$ cat src/rtl/cpu_defs.sv
// Shared constants for the MIPS pipeline stages.
package cpu_defs;

  localparam logic [31:0] NOP_INSTR          = 32'h0000_0000;
  localparam logic [31:0] DEFAULT_RESET_PC   = 32'h0000_0000;
  localparam logic [31:0] DEFAULT_EXC_VECTOR = 32'h0000_0080;
  localparam logic [31:0] PC_INCREMENT       = 32'd4;

endpackage

$ cat src/rtl/if_id_register.sv
// Generic pipeline register holding instruction, pc_plus4 and valid, with
// stall (hold) and flush (bubble) controls; flush wins over stall.
module if_id_register
  import cpu_defs::*;
(
  input  logic        clk,
  input  logic        reset_n,
  input  logic        stall,
  input  logic        flush,
  input  logic [31:0] fetch_instruction,
  input  logic [31:0] fetch_pc_plus4,
  input  logic        fetch_valid,
  output logic [31:0] instruction,
  output logic [31:0] pc_plus4,
  output logic        valid
);

  // A bubble is a nop with a cleared valid bit, so later stages ignore it.
  always_ff @(posedge clk or negedge reset_n) begin
    if (!reset_n) begin
      instruction <= NOP_INSTR;
      pc_plus4    <= 32'h0;
      valid       <= 1'b0;
    end else if (flush) begin
      instruction <= NOP_INSTR;
      pc_plus4    <= 32'h0;
      valid       <= 1'b0;
    end else if (!stall) begin
      instruction <= fetch_instruction;
      pc_plus4    <= fetch_pc_plus4;
      valid       <= fetch_valid;
    end
  end

endmodule

$ cat src/rtl/instruction_fetch_stage.sv
// IF stage: owns the PC, addresses instruction memory, fills IF/ID and
// counts delivered instructions.
module instruction_fetch_stage
  import cpu_defs::*;
#(
  parameter int          RAM_SIZE_BIT = 8,
  parameter logic [31:0] RESET_PC     = DEFAULT_RESET_PC,
  parameter logic [31:0] EXC_VECTOR   = DEFAULT_EXC_VECTOR
) (
  input  logic                    clk,
  input  logic                    reset_n,
  input  logic                    stall,
  input  logic                    flush,
  input  logic                    exception,
  input  logic                    branch_taken,
  input  logic [31:0]             branch_target,
  input  logic                    jump,
  input  logic [31:0]             jump_target,
  output logic [RAM_SIZE_BIT-1:0] imem_address,
  input  logic [31:0]             imem_read_data,
  output logic [31:0]             pc,
  output logic [31:0]             if_id_instruction,
  output logic [31:0]             if_id_pc_plus4,
  output logic                    if_id_valid,
  output logic [31:0]             fetch_count
);

  logic        redirect;
  logic [31:0] redirect_target;
  logic [31:0] pc_plus4;
  logic [31:0] next_pc;
  logic        bubble;

  assign pc_plus4     = pc + PC_INCREMENT;
  assign imem_address = pc[RAM_SIZE_BIT+1:2];
  assign bubble       = redirect | flush;

  // Redirects beat stall so a taken control transfer is never delayed.
  always_comb begin
    redirect        = exception | branch_taken | jump;
    redirect_target = jump_target;
    if (exception)
      redirect_target = EXC_VECTOR;
    else if (branch_taken)
      redirect_target = branch_target;

    if (redirect)
      next_pc = redirect_target & 32'hFFFF_FFFC;
    else if (stall)
      next_pc = pc;
    else
      next_pc = pc_plus4;
  end

  always_ff @(posedge clk or negedge reset_n) begin
    if (!reset_n)
      pc <= RESET_PC;
    else
      pc <= next_pc;
  end

  // Counts exactly the cycles where IF/ID takes a real instruction.
  always_ff @(posedge clk or negedge reset_n) begin
    if (!reset_n)
      fetch_count <= 32'h0;
    else if (!bubble && !stall)
      fetch_count <= fetch_count + 32'd1;
  end

  if_id_register u_if_id_register (
    .clk               (clk),
    .reset_n           (reset_n),
    .stall             (stall),
    .flush             (bubble),
    .fetch_instruction (imem_read_data),
    .fetch_pc_plus4    (pc_plus4),
    .fetch_valid       (1'b1),
    .instruction       (if_id_instruction),
    .pc_plus4          (if_id_pc_plus4),
    .valid             (if_id_valid)
  );

endmodule

$ cat config.mk
export PLATFORM = asap7
export DESIGN_NAME = instruction_fetch_stage
export DESIGN_NICKNAME = d
export VERILOG_FILES = /design/src/rtl/cpu_defs.sv /design/src/rtl/if_id_register.sv /design/src/rtl/instruction_fetch_stage.sv
export SDC_FILE = /design/constraint.sdc
export NUM_CORES = 1
export LEC_CHECK = 0
export BUFFER_PORTS_ARGS = -buffer_cell BUFx3_ASAP7_75t_R
export CORE_MARGIN = 1
export CORE_UTILIZATION = 45
export CORNER = TC
export CTS_BUF_LIST = BUFx4_ASAP7_75t_R
export DETAILED_ROUTE_END_ITERATION = 10
export GPL_ROUTABILITY_DRIVEN = 0
export PLACE_DENSITY = 0.69
export REMOVE_ABC_BUFFERS = 1
export SYNTH_ARGS = -nofsm -noshare
export SYNTH_HDL_FRONTEND = slang
export SYNTH_HIERARCHICAL = 1
export SYNTH_MINIMUM_KEEP_SIZE = 0
export SYNTH_SLANG_ARGS = --single-unit
$ cat constraint.sdc
# times in ps, capacitances in fF
create_clock -name clk -period 520 [get_ports clk]
set_input_delay 156 -clock clk [delete_from_list [all_inputs] [get_ports clk]]
set_output_delay 156 -clock clk [all_outputs]
set_load 0.5 [all_outputs]
* Word level (Yosys, flattened, before mapping)
Cells that the tools add are included.
** Storage, ports and cells
- Register bits after elaboration :: 129
- Bits of input ports :: 103
- Output and inout bits :: 137
- Word-level logic and storage cells :: 24
** Operators by class
- Add/subtract/negate cells :: 2
- Eq/ne operators :: 2
- Muxes and demuxes :: 9
- Bitwise operators :: 3
- Reduce and logical (&&, ||, !) cells :: 3
** Operators by type and width (count)
- $mux W32 :: 7
- $add A32 B1 Y32 const B :: 1
- $add A32 B3 Y32 const B :: 1
- $ne A2 B1 Y1 const B :: 2
- $or A1 B1 Y1 :: 3
- $logic_not A1 Y1 :: 2
- $mux W1 :: 2
- $logic_and A1 B1 Y1 :: 1

* Depth between registers and ports, before layout
Gate-level depths: netlist (run 1).
- Word-level depth :: 5
- Gate-level depth with buffers :: 11
- Mapped depth without buffers :: 7

* Hierarchy
The synthesis (run 1) kept the hierarchy.
** By module, submodules not included
- instruction_fetch_stage :: instances 1, cells each 495, area an instance 63.992 um2, sequential area each 23.503 um2
- if_id_register :: instances 1, cells each 348, area an instance 49.601 um2, sequential area each 24.640 um2

* Worst setup path before layout (run 1)
OpenSTA, ideal clock, no wires.
- Path kind :: input -> register
- From :: in stall
- To :: reg fetch_count[31]
- Setup time :: 24.0 ps
- Arrival :: 399.8 ps
- Required time :: 496.0 ps
- Path slack :: 96.1 ps
- Stages on the path :: 8
- Buffers on the path :: 3
- Path through :: OR5x1 -> BUFx3 -> OR4x1 -> BUFx6f -> OR3x1 -> BUFx6f -> OR5x1 -> XNOR2x1
** Between the ends
- Longest elaborated chain between the ends :: 2
** RTL lines
- start: declaration :: RTL line instruction_fetch_stage.sv:12 : input logic stall,
- $logic_not A1 Y1
- $logic_and A1 B1 Y1 :: RTL line instruction_fetch_stage.sv:66 : else if (!bubble && !stall)
- end signal: assignment :: RTL line instruction_fetch_stage.sv:67 : fetch_count <= fetch_count + 32'd1;
- end: declaration :: RTL line instruction_fetch_stage.sv:25 : output logic [31:0] fetch_count
No other way between the ends.
A chain may end at the register's enable or synchronous reset.

* Worst setup path after layout (run 1)
- From :: reg pc[3]
- To :: reg u_if_id_register.pc_plus4[29]
** Between the ends
- Longest elaborated chain between the ends :: 3
** RTL lines
- start: declaration :: RTL line instruction_fetch_stage.sv:21 : output logic [31:0] pc,
- start signal: assignment :: RTL line instruction_fetch_stage.sv:59 : pc <= next_pc;
- $add A32 B3 Y32 :: RTL line instruction_fetch_stage.sv:34 : assign pc_plus4 = pc + PC_INCREMENT;
- named net pc_plus4[29] :: RTL line instruction_fetch_stage.sv:30 : logic [31:0] pc_plus4;
- $mux W32 :: RTL line if_id_register.sv:28 : end else if (!stall) begin
- $mux W32 :: RTL line if_id_register.sv:24 : end else if (flush) begin
- end signal: assignment :: RTL line if_id_register.sv:30 : pc_plus4 <= fetch_pc_plus4;
- end: declaration :: RTL line if_id_register.sv:14 : output logic [31:0] pc_plus4,
The timed path passes the listed nets, and every way through them passes these cells. The select of a mux whose other input is x is not followed.

==> results of run 1 <==
## cell families (layout without fill, tap and decap cells)
kind of cell              after synthesis  in the layout  share of synthesized area (%)
buffers and inverters                 195            416                          10.82
DFF                                   127            127                          42.38
and+or+nand+nor                       294            294                          23.40
xor gates and xnor gates               35             35                          4.967
other                                   3            132                         0.1155
AOI/OAI and AO/OA                     189            189                          18.32
## registers in the layout (all words and copies together) (netlist names)
signal	count
u_if_id_register/pc_plus4	32
u_if_id_register/instruction	32
fetch_count	32
u_if_id_register/valid	1
pc	30
## per-layer routing
| metal | vias up | GRT usage (%) | routed length [um] |
|---|---|---|---|
| M4 | 122 | 4.127 | 298 |
| M5 | 0 | 2.882 | 106 |
| M1 | 3248 | - | - |
| M7 | - | 0 | 0 |
| M2 | 4622 | 23.46 | 1037 |
| M6 | 0 | 0 | 0 |
| M3 | 530 | 18.07 | 1162 |
## cells in the final DEF, fill, tap and decap left out, types with 2 or more instances in the layout
master,n
AOI21x1,77
XNOR2x2,32
OR3x1,34
INVx5,4
BUFx6f,6
INVx3,5
XNOR2x1,2
BUFx4,20
TIELOx1,4
AO32x1,12
AND2x2,49
INVx2,2
NOR2x1,10
AO21x1,56
NAND2x1,149
AOI22x1,10
BUFx3,237
OR4x1,16
TIEHIx1,128
OAI21x1,15
AO221x1,3
OR4x2,2
AND3x1,3
DFFASRHQNx1,127
INVx1,138
OR2x2,12
OA21x2,9
OR5x1,17
INVx4,2
OA211x2,4
## per-stage QoR
| step | util, % | instances | instance area (um^2) | total power, mW |
|---|---|---|---|---|
| after global routing | 57.15 | 1309 | 141.6 | 0.5431 |
| after global placement | 55.84 | 1277 | 138.4 | 0.3335 |
| after CTS | 57.15 | 1309 | 141.6 | 0.5273 |
| after floorplan | - | 916 | 113.0 | 0.2766 |
| final | 57.15 | 1309 | 141.6 | 0.5229 |
| after detailed placement | 55.84 | 1277 | 138.4 | 0.3341 |
## Yosys cell counts, drive strengths merged
library cell	instances	area share, %
AO221	3	0.39
DFFASRHQN	127	42
TIELO	1	0.039
OR3	34	2.6
BUF	56	5.5
OA31	1	0.19
NOR2	10	0.77
AND2	49	3.8
AO21	56	4.3
TIEHI	2	0.077
AND3	3	0.23
AOI22	10	1.3
AO32	12	1.2
XOR2	1	0.14
XNOR2	34	4.8
AND5	1	0.10
OR2	12	0.92
AO22	1	0.12
OA22	1	0.13
OAI21	15	1.5
NAND2	149	11
OA211	4	0.41
AOI21	77	7.9
OR5	18	1.9
OR4	18	1.6
OA21	9	0.81
INV	139	5.4
## worst register-to-register path, delay by kind of cell (launching register included)
| kind | cells | stage delay [ps] |
|---|---|---|
| buffers and inverters | 1 | 20 |
| AOI/OAI and AO/OA | 2 | 39 |
| DFF | 1 | 85 |
| and+or+nand+nor | 4 | 259 |
## final cells by class
cell class / count / share of cell area (%)
clock buffer: 19 / 1.369
multi-input combinational: 518 / 37.45
tap: 116 / 2.389
tie: 132 / 4.077
inverter: 139 / 4.314
timing repair buffer: 245 / 15.48
clock inverter: 13 / 0.9267
sequential: 127 / 34.00
## path summary, 6_finish.rpt
kind,end,startpoint,slack (ps),cells past startpoint
hold reg to reg,pc[31],pc[31],59,1
hold / removal,pc[31],pc[31],59,1
setup / recovery,u_if_id_register/pc_plus4[29],pc[3],98,7
min in group asynchronous,fetch_count[23],reset_n,88,1
setup reg to reg,u_if_id_register/pc_plus4[29],pc[3],98,7
max in group asynchronous,u_if_id_register/instruction[9],reset_n,292,2
## power breakdown
group          leakage (nW)  switching, mW  internal, mW
Sequential             19.3         0.0123         0.191
Combinational          90.1         0.0627        0.0615
Clock                  3.54          0.118        0.0769
==> flow_metrics.env, run 1 <==
export IMPL_path_cells="OR5x1 > OR5x1 > OR4x1 > INVx1 > OA21x2 > NAND2x1 > AOI21x1"
export IMPL_tritoncts="built"
export IMPL_grt_max_degree=89
export IMPL_finalHoldWorstSlack_ps=59.04
export IMPL_ioPinCount=240
export IMPL_setup_viol=0
export IMPL_initial_core_util_pct=45.85
export IMPL_cp_required_ps=575
export IMPL_syn_area_per_cell_um2=0.1347
export IMPL_postCtsSetupBuffers=0
export IMPL_slowest_delay_ps=101
export IMPL_leakagePower_nw=112.9
export IMPL_period_minus_slack_ps=422.4
export IMPL_crit_buf_inv=1
export IMPL_cap_viol_max_count=0
export IMPL_synthToLayoutAreaGrowth_pct=24.66
export IMPL_rsz0062_at_grt="no"
export IMPL_cts_hold_buffers=0
export IMPL_clk_latency_ps=75
export IMPL_cp_start_kind="flop"
export IMPL_grt_pass1_vias=7873
export IMPL_multi_input_area_um2=53.03
export IMPL_overflow=0
export IMPL_hold_class="flop to flop"
export IMPL_setup_ws_ps=97.61
export IMPL_dpl_hpwl_um=1915
export IMPL_dr_total_vias=8522
export IMPL_core_area_um2=247.8
export IMPL_cp_slowest_cell="OR5x1"
export IMPL_h_tree_depth=4
export IMPL_crit_fanout=16
export IMPL_drt_first_pass_iters=4
export IMPL_die_h_um=17.89
export IMPL_diodes=0
export IMPL_ys_ff_latch=127
export IMPL_fill_cells=1436
export IMPL_routedWlPerCell_um=1.990
export IMPL_rows=58
export IMPL_max_slew_worst_pin_slew_ps=185.8
export IMPL_ys_seq_area_share_pct=42.38
export IMPL_nets=1283
export IMPL_critPathCaptureType="flop"
export IMPL_timing_fmax_mhz=2367
export IMPL_wirelength_um=2605
export IMPL_fin_tns_setup_ps=0
export IMPL_cts_resized=0
export IMPL_relSlewSlack_pct=41.93
export IMPL_cp_common_cell="OR5x1"
export IMPL_drv_slew=0
export IMPL_synthesis_area_um2=113.6
export IMPL_dieWidth_um=17.89
export IMPL_cts_buffers=17
export IMPL_drc=0
export IMPL_critPathTopFamily="simple AND/OR/NAND/NOR gates"
export IMPL_p_per_area_nw_per_um2=3693
export IMPL_grt_pass1_wl_um=4033
export IMPL_root_buffer="BUFx4"
export IMPL_clk_path_buf_depth=2
export IMPL_clkSlewWorstSetupHoldPaths_ps=26
export IMPL_drt_initial_drc_count=253
export IMPL_synth_warnings=33
export IMPL_pre_cts_ws_ps=62.24
export IMPL_clock_skew_ps=5.704
export IMPL_arrival_ps=477
export IMPL_path_class="flop to flop"
export IMPL_status="finished clean"
export IMPL_seqCellArea_um2=48.14
export IMPL_io_buffer_count=233
export IMPL_synth_cells=843
export IMPL_synth_cell_types=35
export IMPL_final_hold_viol_count=0
export IMPL_period_share_pct=81.23
export IMPL_numClockSinks=127
export IMPL_vias_per_cell=6.510
export IMPL_dieArea_um2=319.9
export IMPL_ant_nets=0
export IMPL_grt_use_total_pct=9.805
export IMPL_vdd_drop_max_mv=1.243
export IMPL_drive_gt1_share_pct=32.69
Power figures use the tool's default switching activity.
==> run 2, diff against run 1 <==
Clock period 520 ps to 400 ps, I/O delays scaled along.
==> run 2 against run 1 <==
Net effect: sequential power rose by 29%; combinational power rose by 35%; critical path depth rose by 1; final area rose by 1.4%; first-iteration DRC count fell by 4.3%.
==> flow_metrics.env, run 2 (same netlist as run 1, synthesis figures left out) <==
export IMPL_power_mw=0.6748
export IMPL_dieWidth_um=17.89
export IMPL_p_per_area_nw_per_um2=4698
export IMPL_status="finished clean"
export IMPL_final_cells=1334
export IMPL_diodes=0
export IMPL_core_area_um2=247.8
export IMPL_drv_slew=0
export IMPL_dpl_hpwl_um=2019
export IMPL_initial_core_util_pct=45.85
export IMPL_critPathTopFamily="simple AND/OR/NAND/NOR gates"
export IMPL_nets=1308
export IMPL_numClockSinks=127
export IMPL_placed_cells=1302
export IMPL_clock_skew_ps=5.719
export IMPL_grt_pass1_wl_um=4172
export IMPL_cts_buffers=17
export IMPL_die_h_um=17.89
export IMPL_cp_required_ps=454
export IMPL_cap_viol_max_count=0
export IMPL_crit_fanout=6
export IMPL_drt_first_pass_iters=4
export IMPL_leakagePower_nw=117.2
export IMPL_r2r_setup_slack_ps=30
export IMPL_clk_latency_ps=75
export IMPL_setup_viol=0
export IMPL_path_cells="OR5x1 > BUFx3 > OR4x1 > OR5x1 > NAND2x1 > AND2x2 > NAND2x1 > AOI21x1"
export IMPL_clkSlewWorstSetupHoldPaths_ps=24
export IMPL_timing_fmax_mhz=2700
export IMPL_overflow=0
export IMPL_wirelength_um=2648
export IMPL_clk_path_buf_depth=2
export IMPL_final_cell_mix="260 x BUFx3, 149 x NAND2x1, 138 x INVx1"
export IMPL_wl_m3_um=1173
export IMPL_reg_largest_list="fetch_count x32, u_if_id_register/instruction x32, u_if_id_register/pc_plus4 x32"
export IMPL_path_class="flop to flop"
export IMPL_reg2reg_to="u_if_id_register/pc_plus4[27]"
export IMPL_hold_class="input port to asynchronous set/reset pin"
export IMPL_h_tree_depth=4
export IMPL_drc=0
export IMPL_critPathCaptureType="flop"
export IMPL_synthToLayoutAreaGrowth_pct=26.44
export IMPL_tritoncts="built"
export IMPL_final_hold_viol_count=0
export IMPL_cts_hold_buffers=0
export IMPL_arrival_ps=424
export IMPL_cp_start_kind="flop"
export IMPL_routedWlPerCell_um=1.985
export IMPL_wl_m2_um=1048
export IMPL_period_share_pct=92.61
export IMPL_period_minus_slack_ps=370.4
export IMPL_relSlewSlack_pct=40.46
export IMPL_slowest_delay_ps=72
export IMPL_grt_max_degree=53
export IMPL_drt_initial_drc_count=242
export IMPL_grt_use_total_pct=10.05
export IMPL_root_buffer="BUFx4"
export IMPL_vias_per_cell=6.529
export IMPL_r2r_cells=8
export IMPL_crit_buf_inv=1
export IMPL_ant_nets=0
export IMPL_postCtsSetupBuffers=0
export IMPL_rows=58
export IMPL_dieArea_um2=319.9
export IMPL_cp_slowest_cell="DFFASRHQNx1"
export IMPL_dr_total_vias=8710
export IMPL_io_buffer_count=233
export IMPL_layout_commonest_cell="BUFx3"
export IMPL_cts_resized=0
export IMPL_max_slew_worst_pin_slew_ps=190.5
export IMPL_reg2reg_from="pc[6]"
export IMPL_vdd_drop_max_mv=1.884
export IMPL_grt_pass1_vias=8169
export IMPL_drive_gt1_share_pct=34.07
export IMPL_rsz0062_at_grt="no"
export IMPL_ioPinCount=240
export IMPL_m4_length_um=316
==> run 2: worst max-delay path by stage <==
stage	cells after the start	slack (ps)	from	endpoint
after floorplan	4	-6	branch_taken	pc[8]
after CTS	8	30	pc[6]	u_if_id_register/pc_plus4[27]
after global routing	8	18	pc[6]	u_if_id_register/pc_plus4[29]
final	8	30	pc[6]	u_if_id_register/pc_plus4[27]
after detailed placement	7	3	stall	fetch_count[29]
after global placement	7	4	stall	fetch_count[29]
==> run 2: per-layer routing <==
metal	global-route usage, %	share of wire [%]	vias up
M1	-	-	3298
M2	24.74	40	4729
M3	18.12	44	565
M4	4.018	12	118
M5	2.970	4.1	0
M6	0	0	0
M7	0	0	-
==> run 2: final cells by class <==
type                       instances  area, um^2
tap                              116       3.383
fill                            1411       104.1
clock buffer                      20       2.041
clock inverter                    12      0.8748
timing repair buffer             270       24.28
tie                              132       5.774
multi-input combinational        518       53.03
inverter                         139       6.109
sequential                       127       48.14
==> run 2: power by group <==
| part | total [mW] | switching [mW] | internal, mW |
|---|---|---|---|
| logic | 0.168 | 0.0846 | 0.0833 |
| registers | 0.263 | 0.0140 | 0.249 |
| clock network | 0.244 | 0.144 | 0.0997 |
==> run 2: through the flow <==
step           instance area (um^2)  hold slack (ps)  setup WS (ps)  setup TNS (ps)  utilization [%]
2_1_floorplan                 113.0            57.28         -6.233          -23.95                -
3_3_place_gp                  140.7            59.55          4.439               0            56.79
3_5_place_dp                  140.7            59.81          2.554               0            56.79
4_1_cts                       143.6            59.45          30.15               0            57.97
5_1_grt                       143.6            52.12          17.69               0            57.97
6_report                      143.6            51.68          29.57               0            57.97
==> run 2: worst register-to-register path, delay by kind of cell (launching register included) <==
| kind | cells | stage delay [ps] |
|---|---|---|
| AO/OA/AOI/OAI | 1 | 13 |
| AND/OR/NAND/NOR | 6 | 230 |
| flip-flops | 1 | 72 |
| buffers and inverters | 1 | 34 |
==> run 3, diff against run 2 <==
Settings changed: ABC_AREA from default to 1, PLACE_DENSITY 0.69 to 0.68.
==> run 3 against run 2 <==
Net effect: synthesized cell count grew 19%; wire length is 7.9% higher; final area up 12%; register-to-register slack gained 49 ps; synthesized area grew 15%; sequential share of layout area decreased by 3.5 points; global-route usage shrank 0.28 points; die area grew 13%.
==> flow_metrics.env, run 3 <==
export IMPL_status="finished clean"
export IMPL_arrival_ps=216
export IMPL_switching_share_pct=38.06
export IMPL_clk_path_buf_depth=2
export IMPL_postCtsSetupBuffers=0
export IMPL_io_buffer_count=233
export IMPL_vdd_drop_max_mv=1.924
export IMPL_synth_top_area_share_pct=36.97
export IMPL_drt_initial_drc_count=163
export IMPL_grt_pass1_vias=8825
export IMPL_cp_required_ps=280
export IMPL_internal_power_mw=0.4493
export IMPL_power_mw=0.7257
export IMPL_dpl_hpwl_um=2258
export IMPL_p_seq_share_pct=39.1
export IMPL_rows=62
export IMPL_path_cells="INVx1 > BUFx3"
export IMPL_numClockSinks=127
export IMPL_setup_viol=0
export IMPL_wl_m2_um=1069
export IMPL_m4_length_um=265
export IMPL_die_h_um=19.01
export IMPL_drt_first_pass_iters=3
export IMPL_synthesis_area_um2=130.2
export IMPL_p_switching_mw=0.2762
export IMPL_grt_use_total_pct=9.774
export IMPL_cts_hold_buffers=0
export IMPL_overflow=0
export IMPL_period_minus_slack_ps=336.0
export IMPL_ys_ff_latch=127
export IMPL_place_area_um2=157.8
export IMPL_drv_slew=0
export IMPL_syn_area_per_cell_um2=0.1301
export IMPL_comb_power_share_pct=27.4
export IMPL_ant_nets=0
export IMPL_h_tree_depth=4
export IMPL_synthToLayoutAreaGrowth_pct=23.36
export IMPL_cts_resized=0
export IMPL_rsz0062_at_grt="no"
export IMPL_slowest_delay_ps=87
export IMPL_synth_top_area_cell="DFFASRHQNx1"
export IMPL_wl_m3_um=1388
export IMPL_diodes=0
export IMPL_synth_commonest_cells="208 x NAND2x1, 150 x INVx1, 127 x DFFASRHQNx1"
export IMPL_synth_warnings=33
export IMPL_crit_fanout=5
export IMPL_clkSlewWorstSetupHoldPaths_ps=25
export IMPL_synth_cells=1001
export IMPL_yosysMostFrequentCell="NAND2x1"
export IMPL_pre_cts_ws_ps=25.28
export IMPL_synth_cell_types=35
export IMPL_max_slew_worst_pin_slew_ps=194.4
export IMPL_leakagePower_nw=127.6
export IMPL_synth_area_leaders="DFFASRHQNx1 37%, NAND2x1 14%, AOI21x1 7.4%, NAND3x1 6.3%, NOR2x1 6.2%"
export IMPL_relSlewSlack_pct=39.25
export IMPL_layout_commonest_cell="BUFx3"
export IMPL_period_share_pct=84.01
export IMPL_cp_start_kind="flop"
export IMPL_ys_flop_type="DFFASRHQNx1"
export IMPL_dieWidth_um=19.01
export IMPL_tritoncts="built"
export IMPL_dr_total_vias=9211
export IMPL_reg_largest_list="fetch_count x32, u_if_id_register/instruction x32, u_if_id_register/pc_plus4 x32"
export IMPL_final_cell_mix="248 x BUFx3, 208 x NAND2x1, 150 x INVx1"
export IMPL_core_area_um2=283.8
export IMPL_critPathCaptureType="output port"
export IMPL_wirelength_um=2856
export IMPL_cap_viol_max_count=0
export IMPL_cts_buffers=17
export IMPL_p_per_area_nw_per_um2=4518
export IMPL_hold_class="input port to asynchronous set/reset pin"
export IMPL_async_flop_share_pct=100.0
export IMPL_grt_pass1_wl_um=4476
export IMPL_design_area_um2=160.6
export IMPL_p_clk_share_pct=33.5
export IMPL_drive_gt1_share_pct=32.34
export IMPL_setup_ws_ps=63.98
export IMPL_initial_core_util_pct=45.88
export IMPL_ys_seq_area_share_pct=36.97
export IMPL_timing_fmax_mhz=2976
export IMPL_drc=0
export IMPL_vias_per_cell=6.165
export IMPL_cp_slowest_cell="DFFASRHQNx1"
export IMPL_path_class="flop to output port"
export IMPL_clock_skew_ps=5.784
export IMPL_dieArea_um2=361.4
export IMPL_final_hold_viol_count=0
export IMPL_nets=1460
export IMPL_root_buffer="BUFx4"
export IMPL_clk_latency_ps=76
export IMPL_grt_max_degree=59
export IMPL_ioPinCount=240
export IMPL_routedWlPerCell_um=1.912
## run 3: cell type report
cell class,instances,area (um^2)
tie cells,132,5.774
clock inverters,13,0.9185
clock buffers,19,1.939
multi-input cells,664,69.87
well taps,124,3.616
repair buffers,261,23.55
inverters,154,6.823
flip-flops and latches,127,48.14
fillers,1624,123.2
## run 3: kinds of logic (layout without fill, tap and decap cells)
logic type      after synthesis  after routing  share of synthesized area [%]
compound gates              160            160                          13.75
xor+xnor                     36             36                          4.434
buf+inv                     207            447                          9.271
flops                       127            127                          36.97
other cells                   3            132                         0.1008
simple gates                468            468                          35.47
## run 3: worst max-delay path, delay by kind of cell (launching register included)
kind / cells / cell delay [ps]
buf+inv: 2 / 51
flops: 1 / 87
## run 3: path summary, 6_finish.rpt
| check | end | depth (start not counted) | slack, ps | start |
|---|---|---|---|---|
| max | pc[2] | 2 | 64 | pc[2] |
| min | fetch_count[22] | 1 | 49 | reset_n |
| max reg2reg | u_if_id_register/pc_plus4[21] | 9 | 79 | pc[2] |
| min reg2reg | pc[10] | 1 | 68 | pc[10] |
| max in group asynchronous | u_if_id_register/pc_plus4[30] | 2 | 214 | reset_n |
| min in group clk | u_if_id_register/instruction[27] | 3 | 62 | imem_read_data[27] |
## run 3: stage by stage
stage | TNS (ps) | utilization [%] | instances | hold slack (ps)
6_report | 0 | 56.59 | 1494 | 49.47
5_1_grt | 0 | 56.59 | 1494 | 46.82
4_1_cts | 0 | 56.59 | 1494 | 57.00
3_5_place_dp | 0 | 55.58 | 1462 | 69.15
3_3_place_gp | 0 | 55.58 | 1462 | 68.57
2_1_floorplan | -3150 | - | 1077 | 65.52
## run 3: routing by layer
layer / up-vias / global-route usage (%) / part of all wire [%]
M1: 3625 / - / -
M2: 4964 / 21.41 / 37
M3: 479 / 19.52 / 49
M4: 143 / 3.969 / 9.3
M5: 0 / 3.112 / 4.6
M6: 0 / 0 / 0
M7: - / 0 / 0
## run 3: power by group through the flow
stage          sequential (mW)  clock, mW  combinational [mW]
2_1_floorplan            0.288          0               0.116
3_3_place_gp             0.291          0               0.198
3_5_place_dp             0.292          0               0.200
4_1_cts                  0.284      0.248               0.200
5_1_grt                  0.286      0.259               0.209
6_report                 0.284      0.243               0.199
